===== src/rtl/counter_pkg.sv =====
// Shared types for updown_counter: step direction and limit-mode encodings.
package counter_pkg;

  typedef enum logic [1:0] {
    DIR_NONE = 2'd0,
    DIR_UP   = 2'd1,
    DIR_DOWN = 2'd2
  } dir_e;

  localparam logic MODE_WRAP = 1'b0;
  localparam logic MODE_SAT  = 1'b1;

  // inc and dec together cancel out.
  function automatic dir_e decode_dir(input logic inc, input logic dec);
    if (inc && !dec) return DIR_UP;
    if (dec && !inc) return DIR_DOWN;
    return DIR_NONE;
  endfunction

endpackage


===== src/rtl/counter_prescaler.sv =====
// Request prescaler: emits one step per (div+1) qualified requests.
// Only instantiated when COUNTER_PRESCALE_EN is defined.
module counter_prescaler #(
  parameter int unsigned PRESC_W = 4
) (
  input  logic               clk,
  input  logic               rst,
  input  logic               restart,
  input  logic               req,
  input  logic [PRESC_W-1:0] div,
  output logic               step
);

  logic [PRESC_W-1:0] cnt_q, cnt_d, base;

  always_comb begin
    // A restart discards history but still lets this cycle's request count.
    base  = restart ? '0 : cnt_q;
    cnt_d = base;
    step  = 1'b0;
    if (req) begin
      if (base == div) begin
        step  = 1'b1;
        cnt_d = '0;
      end else begin
        cnt_d = base + 1'b1;
      end
    end
  end

  always_ff @(posedge clk or posedge rst) begin
    if (rst) cnt_q <= '0;
    else     cnt_q <= cnt_d;
  end

endmodule


===== src/rtl/updown_counter.sv =====
// Up/down counter with load, wrap/saturate limits, tc pulse and sticky ovf.
// Define COUNTER_PRESCALE_EN to add the presc_div request prescaler.
module updown_counter
  import counter_pkg::*;
#(
  parameter int unsigned      WIDTH   = 8,
  parameter logic [WIDTH-1:0] RST_VAL = '0
`ifdef COUNTER_PRESCALE_EN
  ,
  parameter int unsigned      PRESC_W = 4
`endif
) (
  input  logic             clk,
  input  logic             rst,
  input  logic             clr,
  input  logic             load,
  input  logic [WIDTH-1:0] load_val,
  input  logic             inc,
  input  logic             dec,
  input  logic             sat_mode,
  input  logic [WIDTH-1:0] max_val,
`ifdef COUNTER_PRESCALE_EN
  input  logic [PRESC_W-1:0] presc_div,
`endif
  output logic [WIDTH-1:0] cnt,
  output logic             eq,
  output logic             zero,
  output logic             tc,
  output logic             ovf
);

  logic [WIDTH-1:0] cnt_q, cnt_d;
  logic             tc_q, tc_d;
  logic             ovf_q, ovf_d;
  dir_e             dir;
  logic             step;

  assign dir = decode_dir(inc, dec);

`ifdef COUNTER_PRESCALE_EN
  dir_e last_dir_q;
  logic restart;

  always_ff @(posedge clk or posedge rst) begin
    if (rst)                  last_dir_q <= DIR_NONE;
    else if (dir != DIR_NONE) last_dir_q <= dir;
  end

  assign restart = clr || load || ((dir != DIR_NONE) && (dir != last_dir_q));

  counter_prescaler #(
    .PRESC_W (PRESC_W)
  ) u_prescaler (
    .clk     (clk),
    .rst     (rst),
    .restart (restart),
    .req     ((dir != DIR_NONE) && !clr && !load),
    .div     (presc_div),
    .step    (step)
  );
`else
  assign step = (dir != DIR_NONE);
`endif

  // Limits are compared before stepping so no result ever leaves WIDTH bits.
  always_comb begin
    cnt_d = cnt_q;
    tc_d  = 1'b0;
    ovf_d = ovf_q;
    if (clr) begin
      cnt_d = RST_VAL;
      ovf_d = 1'b0;
    end else if (load) begin
      cnt_d = (load_val > max_val) ? max_val : load_val;
    end else if (step) begin
      unique case (dir)
        DIR_UP: begin
          if (cnt_q < max_val) begin
            cnt_d = cnt_q + 1'b1;
          end else begin
            tc_d  = 1'b1;
            ovf_d = 1'b1;
            cnt_d = (sat_mode == MODE_SAT) ? max_val : '0;
          end
        end
        DIR_DOWN: begin
          if (cnt_q > max_val) begin
            cnt_d = max_val;
          end else if (cnt_q != '0) begin
            cnt_d = cnt_q - 1'b1;
          end else begin
            tc_d  = 1'b1;
            ovf_d = 1'b1;
            cnt_d = (sat_mode == MODE_SAT) ? '0 : max_val;
          end
        end
        default: ;
      endcase
    end
  end

  always_ff @(posedge clk or posedge rst) begin
    if (rst) begin
      cnt_q <= RST_VAL;
      tc_q  <= 1'b0;
      ovf_q <= 1'b0;
    end else begin
      cnt_q <= cnt_d;
      tc_q  <= tc_d;
      ovf_q <= ovf_d;
    end
  end

  assign cnt  = cnt_q;
  assign tc   = tc_q;
  assign ovf  = ovf_q;
  assign eq   = (cnt_q == max_val);
  assign zero = (cnt_q == '0);

endmodule


===== config.mk =====
export PLATFORM = asap7
export DESIGN_NAME = updown_counter
export DESIGN_NICKNAME = d
export VERILOG_FILES = /design/src/rtl/counter_pkg.sv /design/src/rtl/counter_prescaler.sv /design/src/rtl/updown_counter.sv
export SDC_FILE = /design/constraint.sdc
export NUM_CORES = 1
export LEC_CHECK = 0
export BUFFER_PORTS_ARGS = -buffer_cell BUFx2_ASAP7_75t_R
export CAP_MARGIN = 20
export CORE_MARGIN = 1.5
export CORE_UTILIZATION = 45
export CORNER = TC
export DETAILED_ROUTE_END_ITERATION = 7
export GPL_TIMING_DRIVEN = 1
export PLACE_DENSITY = 0.69
export SLEW_MARGIN = 20
export SYNTH_ARGS = -nofsm -noshare
export SYNTH_HDL_FRONTEND = slang
export SYNTH_SLANG_ARGS = --single-unit

===== constraint.sdc =====
# times in ps, capacitances in fF
create_clock -name clk -period 530 [get_ports clk]
set_input_delay 106 -clock clk [delete_from_list [all_inputs] [get_ports clk]]
set_output_delay 106 -clock clk [all_outputs]
set_load 2 [all_outputs]

==> results of run 1 <==
==> cell usage in the layout (no fill, tap or decap), drive strengths merged, types with 8 or more instances in the layout <==
cell / instances
AND2: 9
AND3: 10
AO21: 25
BUF: 38
DFFASRHQN: 10
INV: 24
NAND2: 10
OA21: 15
OA211: 9
OR2: 8
OR3: 18
TIEHI: 10
XNOR2: 20
==> metrics by stage <==
step | instances | power, W
final | 311 | 0.000133
after global routing | 311 | 0.000138
after CTS | 311 | 0.000133
after detailed placement | 307 | 0.000113
after global placement | 307 | 0.000113
after floorplan | 235 | 0.000102
==> worst min-delay path, cell delays in order, from the launching register on <==
cell and delay (ps):
DFFASRHQNx1 54, INVx1 10, AO21x1 21
==> final cells by class <==
class | instances | area (um^2) | share of cell area
Sequential cell | 10 | 3.79 | 0.128
Tap cell | 54 | 1.57 | 0.0532
Timing Repair Buffer | 34 | 2.48 | 0.0837
Tie cell | 10 | 0.437 | 0.0148
Clock buffer | 4 | 0.394 | 0.0133
Multi-Input combinational cell | 175 | 19.9 | 0.671
Inverter | 24 | 1.08 | 0.0364
==> state kept, by name, indices dropped and copies added (netlist names) <==
| name | flops |
|---|---|
| ovf | 1 |
| cnt | 8 |
| tc | 1 |
==> worst min-delay path by stage <==
stage | from | end | depth (start not counted)
finish | ovf$_DFFE_PP0P_ | ovf$_DFFE_PP0P_ | 2
global route | ovf$_DFFE_PP0P_ | ovf$_DFFE_PP0P_ | 2
CTS | ovf$_DFFE_PP0P_ | ovf$_DFFE_PP0P_ | 2
detailed placement | ovf$_DFFE_PP0P_ | ovf$_DFFE_PP0P_ | 2
global placement | ovf$_DFFE_PP0P_ | ovf$_DFFE_PP0P_ | 2
floorplan | ovf$_DFFE_PP0P_ | ovf$_DFFE_PP0P_ | 2
==> power by group through the flow <==
stage / logic, W / clock network, W / registers, W
4_1_cts: 0.0000842 / 0.0000201 / 0.0000283
3_3_place_gp: 0.0000839 / 0 / 0.0000287
2_1_floorplan: 0.0000799 / 0 / 0.0000219
3_5_place_dp: 0.0000841 / 0 / 0.0000288
6_report: 0.0000842 / 0.0000202 / 0.0000285
5_1_grt: 0.0000880 / 0.0000208 / 0.0000290
==> kinds of logic after synthesis <==
logic type	count (synthesis)	share of synthesized area
AO/OA/AOI/OAI	78	0.354
AND/OR/NAND/NOR	75	0.266
buffers and inverters	40	0.100
XOR/XNOR	21	0.130
flip-flops	10	0.144
adder cells (fa/ha/maj)	1	0.00498
other	1	0.00166
==> metal layers <==
layer	vias to the layer above	wire, um	share of wire
M1	858	-	-
M2	1210	248	0.39
M3	135	299	0.48
M4	16	65	0.10
M5	0	16	0.025
M6	0	0	0
M7	-	0	0
==> metrics.md, run 1 <==
| Metric | Value |
|---|---|
| Outcome | `finished clean` |
| Post-layout instance area | `about 30 um^2` |
| R2r startpoint | `cnt[5]$_DFFE_PP0P_` |
| WL per Instance | `2.02 um` |
| Top FF cell, synth | `DFFASRHQNx1` |
| Fin Hold WS | `approximately 69 ps` |
| Inserted Diodes | `0` |
| Crit path depth | `5` |
| Startpoint Class | `flop` |
| Max cap viols | `0` |
| Switching share of power | `0.428` |
| Worst-skew pair later-pin latency | `41 ps` |
| Final Cycle Share | `0.783` |
| CTS-repair resized insts | `0` |
| Total Nets Final | `281` |
| Total CTS buffers | `3` |
| Pint | `0.0000760 W` |
| Fill cells | `325` |
| Syn_area_per_cell | `0.117 um^2` |
| Crit-path max FO | `12` |
| CTS tree | `built` |
| Critical Path Slowest Stage Cell | `DFFASRHQNx1` |
| Peak Freq | `between 2 and 2.5 GHz` |
| Arr. time, crit path | `around 300 ps` |
| Synth top area share | `0.144` |
| Final wirelength | `629 um` |
| Gr busiest metal | `M2` |
| R2r setup slk | `roughly 150 ps` |
| Worst Clk Skew | `~2.7 ps` |
| DRC Markers | `0` |
| Fin util | `0.533` |
| Synth Warn # | `1` |
| Tot GR Track Use | `0.0690` |
| Register share of total power | `0.214` |
| Final setup viols | `0` |
| Die area | `roughly 110 um^2` |
| End point of the critical path | `eq` |
| Peak VDD IR | `between 0.8 and 0.9 mV` |
| Detailed placement HPWL | `503 um` |
| Placed cell areas | `approximately 30 um^2` |
| Top-count cell post-synth | `AO21x1` |
| Setup TNS | `0 ps` |
| Cell variety after synth | `41` |
| Area contributors post-synth | `DFFASRHQNx1 14%, XNOR2x2 10%, AO21x1 8.3%` |
| Min Tclk post-route | `roughly 420 ps` |
| Setup repair bufs after CTS | `0` |
| Pwr Density | `about 4500 nW/um^2` |
| Worst Reg-to-Reg Cells | `7` |
| Post-synth top area cell | `DFFASRHQNx1` |
| Largest stage delay, worst path | `about 100 ps` |
| CP endpoint kind | `output port` |
| Grt ovf | `0` |
| Setup ws final | `115 ps` |
| Comb power frac | `0.634` |
| IO Count | `35` |
| CTS Sinks | `10` |
| Leading cell types by count after synthesis | `25 x AO21x1, 22 x INVx1, 18 x OR3x1` |
| CTS Buffer Depth | `2` |
| Worst min path class | `flop to flop` |
| CP startpoint | `cnt[5]$_DFFE_PP0P_` |
| Vias | `around 2,200` |
| WS Path Type | `flop to output port` |
| Die Ht | `roughly 11 um` |
| Pre-antenna DRT Iters | `4` |
| Syn Std Cell Area | `between 20 and 30 um^2` |
| Hold buffer count at cts | `0` |
| Total net switching power | `0.0000569 W` |
| Largest net degree at the start of global routing | `20` |
| M3 Resource Use GR | `0.135` |
| Slew HR | `0.564` |
| Layout cell share with drive strength beyond 1 | `0.424` |
| Clock transition at the registers of the reported paths | `21 ps` |
| Site row count | `27` |
| Initial Utilization | `0.474` |
| Post-route antenna net violation count | `0` |
| Global-route wire length before repair | `roughly 1000 um` |
| Critical path buffers and inverters | `2` |
| H-Tree Depth | `1` |
| Async SR Flop Fraction | `1.00` |
| Hold Vio Cnt, Final | `0` |
| Lkg Pwr | `around 22 nW` |
| Drt via density | `7.14` |
| Clock power share | `0.152` |
| Vias in the first global route | `about 2,000` |
| M4 usage | `0.0129` |
| Slew @ Worst Pin | `140 ps` |
| M2 usage | `0.166` |
| Crit-path cells | `XNOR2x1, OR5x1, OR3x1, INVx2, BUFx2` |
| Die X | `10.6 um` |
| # port buffers | `34` |
| GP Congestion | `approximately 0.55` |
| Sequential element share of the synthesized area | `0.144` |
| Core ar. | `between 50 and 60 um^2` |
| Reg2reg end | `cnt[2]$_DFFE_PP0P_` |
| Final Max Slew Viols | `0` |
| RSZ-0062 raised after global routing | `no` |
| Initial drt markers | `62` |
| Area Overhead vs Synth | `12.5%` |
| Root buffer cell | `BUFx2` |
| Critical Path RT | `424 ps` |
| Flops & latches, synth | `10` |
| Post-place setup slack | `124 ps` |
| Top delay family on crit path | `flip-flops` |
| Post-Synthesis Cells | `between 200 and 250` |
Note: power is estimated with default switching activity, not from simulation.
==> inputs of run 2 (changes only) <==
PLACE_DENSITY = 0.71   (was 0.69)
clock period = 345 ps   (was 530 ps; I/O delays follow)
==> run 2 against run 1 <==
Sequential cell count unchanged. Clock-buffer cell count unchanged. Via count up 5.7%. Sequential share of layout area shrank 1.3 points. Non-clock buffer count rose by 34. Final cell count rose by 11%. Cell area up 12%. Critical path depth up 3. Hold slack worse by 24 ps. Register-to-register slack got worse by 140 ps. Critical endpoint is now cnt[7]$_DFFE_PP0P_. Clock power up 55%. Clock skew fell by 0.19 ps.
==> metrics.md, run 2 (synthesis results as in run 1) <==
| Metric | Value |
|---|---|
| Outcome | `finished clean` |
| Peak Freq | `approximately 3.0 GHz` |
| Pwr Density | `6950 nW/um^2` |
| Register share of total power | `0.160` |
| Inst Count DP | `333` |
| WS Path Type | `flop to flop` |
| Grt ovf | `0` |
| Crit-path max FO | `6` |
| Vias in the first global route | `between 2,000 and 2,500` |
| Core ar. | `between 50 and 60 um^2` |
| Total Nets Final | `~320` |
| CTS Sinks | `10` |
| Die area | `between 100 and 150 um^2` |
| Worst min path class | `input pin to asynchronous set/reset pin` |
| Die Ht | `around 11 um` |
| Detailed placement HPWL | `526 um` |
| WL per Instance | `1.90 um` |
| Startpoint Class | `flop` |
| Max reg flops | `8` |
| Slew HR | `0.572` |
| Total CTS buffers | `3` |
| Arr. time, crit path | `roughly 370 ps` |
| Drt via density | `~7` |
| Max cap viols | `0` |
| Site row count | `27` |
| Worst-skew pair later-pin latency | `just over 40 ps` |
| M3 WL post-DR | `311 um` |
| Area of the multi-input gates | `20.0 um^2` |
| Fill cells | `around 340` |
| Largest net degree at the start of global routing | `20` |
| Total net switching power | `0.0000933 W` |
| Cell mode on critical path | `OR3x1` |
| Slew @ Worst Pin | `about 140 ps` |
| Tot GR Track Use | `0.0696` |
| DRC Markers | `0` |
| GP Congestion | `around 0.55` |
| Critical Path Slowest Stage Cell | `DFFASRHQNx1` |
| Inserted Diodes | `0` |
| IO Count | `35` |
| Post-route antenna net violation count | `0` |
| Max layer used | `M5` |
| Crit-path cells | `BUFx6f, OR4x1, OR2x2, OR3x1, XNOR2x2, OR3x1, OA211x2, AO21x1` |
| Final Cycle Share | `0.978` |
| Pre-antenna DRT Iters | `4` |
| Pint | `around 0.00014 W` |
| Final setup viols | `0` |
| # port buffers | `34` |
| Hold Vio Cnt, Final | `0` |
| RSZ-0062 raised after global routing | `no` |
| Clock power share | `0.137` |
| CTS tree | `built` |
| M4 WL | `between 70 and 80 um` |
| Comb power frac | `0.704` |
| Root buffer cell | `BUFx2` |
| Min Tclk post-route | `337 ps` |
| Finished Layout Cells | `~350` |
| CTS Buffer Depth | `2` |
| Initial Utilization | `0.474` |
| Initial drt markers | `28` |
| Global-route wire length before repair | `999 um` |
| Clock transition at the registers of the reported paths | `around 21 ps` |
| Worst Clk Skew | `2.49 ps` |
| Fin Hold WS | `approximately 45 ps` |
| Final wirelength | `around 660 um` |
| Critical Path RT | `between 300 and 400 ps` |
| Peak VDD IR | `~1.5 mV` |
| Layout cell share with drive strength beyond 1 | `0.495` |
| M2 Wirelength | `about 250 um` |
| Lkg Pwr | `about 27 nW` |
| Area Overhead vs Synth | `25.4%` |
| Die X | `about 11 um` |
| CP endpoint kind | `flop` |
| Vias | `about 2,300` |
| Commonest non-fill, non-tap cell in the layout | `BUFx2` |
| Reg area | `approximately 3.8 um^2` |
| Final Max Slew Viols | `0` |
| Commonest non-fill, non-tap cells in the layout | `35 x BUFx2, 32 x BUFx3, 25 x AO21x1` |
| Switching share of power | `0.406` |
| Largest stage delay, worst path | `roughly 82 ps` |
| H-Tree Depth | `1` |
-- run 2: through the flow --
step           utilization  worst slack, ps  setup TNS, ps  total power [W]  instance area (um^2)
2_1_floorplan            -             3.85              0         0.000156                  26.7
3_3_place_gp         0.571            -5.08          -11.7         0.000189                  31.7
3_5_place_dp         0.571            -9.90          -29.1         0.000189                  31.7
4_1_cts              0.587            0.240              0         0.000225                  32.6
5_1_grt              0.595             1.06              0         0.000237                  33.0
6_report             0.595             7.72              0         0.000230                  33.0
-- run 2: timing repair --
action                                  CTS  global route
endpoints found under the setup margin    5             4
gates resized for setup                   0             4
setup buffers                             6             2
cloned                                    0             0
hold buffers                              0             0
pin swaps                                 2             4
-- run 2: power groups by stage --
stage	sequential, W	combinational, W	clock [W]
after floorplan	0.0000337	0.000123	0
after global placement	0.0000386	0.000150	0
after detailed placement	0.0000385	0.000150	0
after CTS	0.0000365	0.000158	0.0000313
after global routing	0.0000370	0.000167	0.0000327
final	0.0000367	0.000162	0.0000314
-- run 2: final timing paths --
| path | from | depth (start not counted) | endpoint | slack [ps] |
|---|---|---|---|---|
| worst max-delay path | cnt[1]$_DFFE_PP0P_ | 8 | cnt[7]$_DFFE_PP0P_ | 8 |
| worst min-delay path | rst | 2 | cnt[5]$_DFFE_PP0P_ | 45 |
| worst max register to register | cnt[1]$_DFFE_PP0P_ | 8 | cnt[7]$_DFFE_PP0P_ | 8 |
| worst min register to register | ovf$_DFFE_PP0P_ | 2 | ovf$_DFFE_PP0P_ | 69 |
| max in group asynchronous | rst | 2 | cnt[1]$_DFFE_PP0P_ | 279 |
| min in group clk | clr | 3 | ovf$_DFFE_PP0P_ | 59 |
-- run 2: per-layer routing --
metal,track usage,vias to the layer above
M1,-,927
M2,0.163,1266
M3,0.140,138
M4,0.0115,15
M5,0.0207,0
M6,0,0
M7,0,-
-- run 2: final cells by class --
type,instances,area share
clock buffer,4,0.0119
tap,54,0.0477
timing repair buffer,68,0.173
tie,10,0.0132
inverter,24,0.0327
multi-input combinational,175,0.607
sequential,10,0.115
-- run 2: worst max-delay path, delay by kind of cell (launching register included) --
family	cells	cell delay (ps)
XOR/XNOR	1	27
AND/OR/NAND/NOR	4	134
buffers and inverters	1	30
flip-flops	1	82
AO/OA/AOI/OAI	2	57
==> inputs of run 3 (changes only) <==
PLACE_DENSITY = 0.69   (was 0.71)
clock period = 360 ps   (was 345 ps; I/O delays follow)
==> run 3 against run 2 <==
Critical path depth fell by 3. Combinational power fell by 9%. Global-route usage rose by 0.25 points. Hold slack improved by 5.3 ps.
==> metrics.md, run 3 (synthesis results as in run 1) <==
| Metric | Value |
|---|---|
| Final setup viols | `0` |
| CTS tree | `built` |
| RSZ-0062 raised after global routing | `no` |
| Pre-antenna DRT Iters | `4` |
| Final Cycle Share | `0.975` |
| Crit-path max FO | `5` |
| Final wirelength | `approximately 670 um` |
| IO Count | `35` |
| Post-route antenna net violation count | `0` |
| Fill cells | `between 300 and 400` |
| Total Nets Final | `approximately 310` |
| Reg area | `3.79 um^2` |
| Post-place setup slack | `-0.745 ps` |
| Fin util | `0.574` |
| Outcome | `finished clean` |
| Pint | `0.000125 W` |
| Placed cell areas | `between 30 and 40 um^2` |
| Arr. time, crit path | `279 ps` |
| Peak VDD IR | `between 1 and 1.5 mV` |
| Die X | `roughly 11 um` |
| Initial drt markers | `52` |
| Pwr Density | `between 6000 and 7000 nW/um^2` |
| Detailed placement HPWL | `537 um` |
| CTS Buffer Depth | `2` |
| Max cap viols | `0` |
| Global-route wire length before repair | `1050 um` |
| Worst min path class | `input pin to asynchronous set/reset pin` |
| Post-layout instance area | `31.9 um^2` |
| Clock transition at the registers of the reported paths | `about 23 ps` |
| DRC Markers | `0` |
| CTS Sinks | `10` |
| Root buffer cell | `BUFx2` |
| M4 usage | `0.0165` |
| Worst Clk Skew | `between 3 and 4 ps` |
| Commonest non-fill, non-tap cell in the layout | `BUFx2` |
| Clock power share | `0.144` |
| Slew @ Worst Pin | `approximately 140 ps` |
| Total net switching power | `0.0000883 W` |
| Worst-skew pair later-pin latency | `~42 ps` |
| Startpoint Class | `flop` |
| Core ar. | `55.5 um^2` |
| Inst Count DP | `roughly 330` |
| R2r setup slk | `17 ps` |
| Largest net degree at the start of global routing | `20` |
| WS Path Type | `flop to output port` |
| Vias in the first global route | `roughly 2,200` |
| Hold Vio Cnt, Final | `0` |
| CP endpoint kind | `output port` |
| # port buffers | `34` |
| Drt via density | `just over 7` |
| Area Overhead vs Synth | `21.0%` |
| Total CTS buffers | `3` |
| H-Tree Depth | `1` |
| Lkg Pwr | `25.1 nW` |
| Critical Path RT | `between 200 and 300 ps` |
| Gr busiest metal | `M2` |
| WL per Instance | `just under 2 um` |
| Area of the multi-input gates | `around 20 um^2` |
| Min Tclk post-route | `between 300 and 400 ps` |
| Setup ws final | `roughly 8.9 ps` |
| Finished Layout Cells | `between 300 and 400` |
| Inserted Diodes | `0` |
| Grt ovf | `0` |
| Peak Freq | `roughly 2.8 GHz` |
| Die Ht | `10.6 um` |
| Hold buffer count at cts | `0` |
| Register share of total power | `0.164` |
| GP Congestion | `0.539` |
| Slew HR | `0.565` |
| Site row count | `27` |
| Tot GR Track Use | `0.0721` |
| Switching share of power | `0.415` |
| Final Max Slew Viols | `0` |
| Setup TNS | `0 ps` |
| Die area | `about 110 um^2` |
| Layout cell share with drive strength beyond 1 | `0.475` |
| M3 Resource Use GR | `0.143` |
| Max reg flops | `8` |
| Vias | `2,414` |
| Commonest non-fill, non-tap cells in the layout | `37 x BUFx2, 25 x AO21x1, 24 x BUFx3` |
| Comb power frac | `0.692` |
| Initial Utilization | `0.474` |
| M2 usage | `0.170` |
-- run 3: cell count changes in the layout (fill, tap and decap cells not counted), sizes merged --
| cell | previous run | this run |
|---|---|---|
| BUF | 72 | 63 |
-- run 3: metal layers --
layer	wire, um	share of wire
M7	0	0
M6	0	0
M5	18	0.027
M4	87	0.13
M3	314	0.47
M2	245	0.37
-- run 3: worst max-delay path: stages (launching register included) --
cell and delay [ps]:
DFFASRHQNx1 84, XNOR2x1 31, OR5x1 53, OR3x1 36, INVx2 11, BUFx2 21
-- run 3: area by class of cell --
| type | instances | share of cell area |
|---|---|---|
| Tie cell | 10 | 0.0137 |
| Inverter | 24 | 0.0339 |
| Multi-Input combinational cell | 175 | 0.623 |
| Clock buffer | 4 | 0.0124 |
| Sequential cell | 10 | 0.119 |
| Tap cell | 54 | 0.0494 |
| Timing Repair Buffer | 59 | 0.148 |
-- run 3: path summary, 6_finish.rpt --
kind / start / to / cells past startpoint
hold reg to reg: ovf$_DFFE_PP0P_ / ovf$_DFFE_PP0P_ / 2
min in group clk: dec / tc$_DFF_PP0_ / 3
setup reg to reg: cnt[6]$_DFFE_PP0P_ / cnt[2]$_DFFE_PP0P_ / 7
setup / recovery: cnt[6]$_DFFE_PP0P_ / eq / 5
hold / removal: rst / cnt[0]$_DFFE_PP0P_ / 2
max in group asynchronous: rst / cnt[4]$_DFFE_PP0P_ / 2
-- run 3: power by group through the flow --
stage                     Combinational, W  Clock (W)  Sequential, W
after global routing              0.000154  0.0000317      0.0000353
final                             0.000147  0.0000307      0.0000349
after floorplan                   0.000118          0      0.0000323
after detailed placement          0.000140          0      0.0000371
after CTS                         0.000144  0.0000308      0.0000353
after global placement            0.000140          0      0.0000371
-- run 3: stage by stage --
stage | power [W] | hold WS (ps)
after floorplan | 0.000150 | 71.6
after global routing | 0.000221 | 50.1
after CTS | 0.000210 | 49.2
after detailed placement | 0.000178 | 69.7
final | 0.000213 | 50.3
after global placement | 0.000177 | 70.9
-- run 3: what timing repair did --
action | in CTS | in global routing
endpoints found under the hold margin | 0 | 0
pin swaps | 0 | 1
setup endpoints to repair | 1 | 2
gates resized for setup | 0 | 0
setup buffers | 2 | 4
cloned | 0 | 0
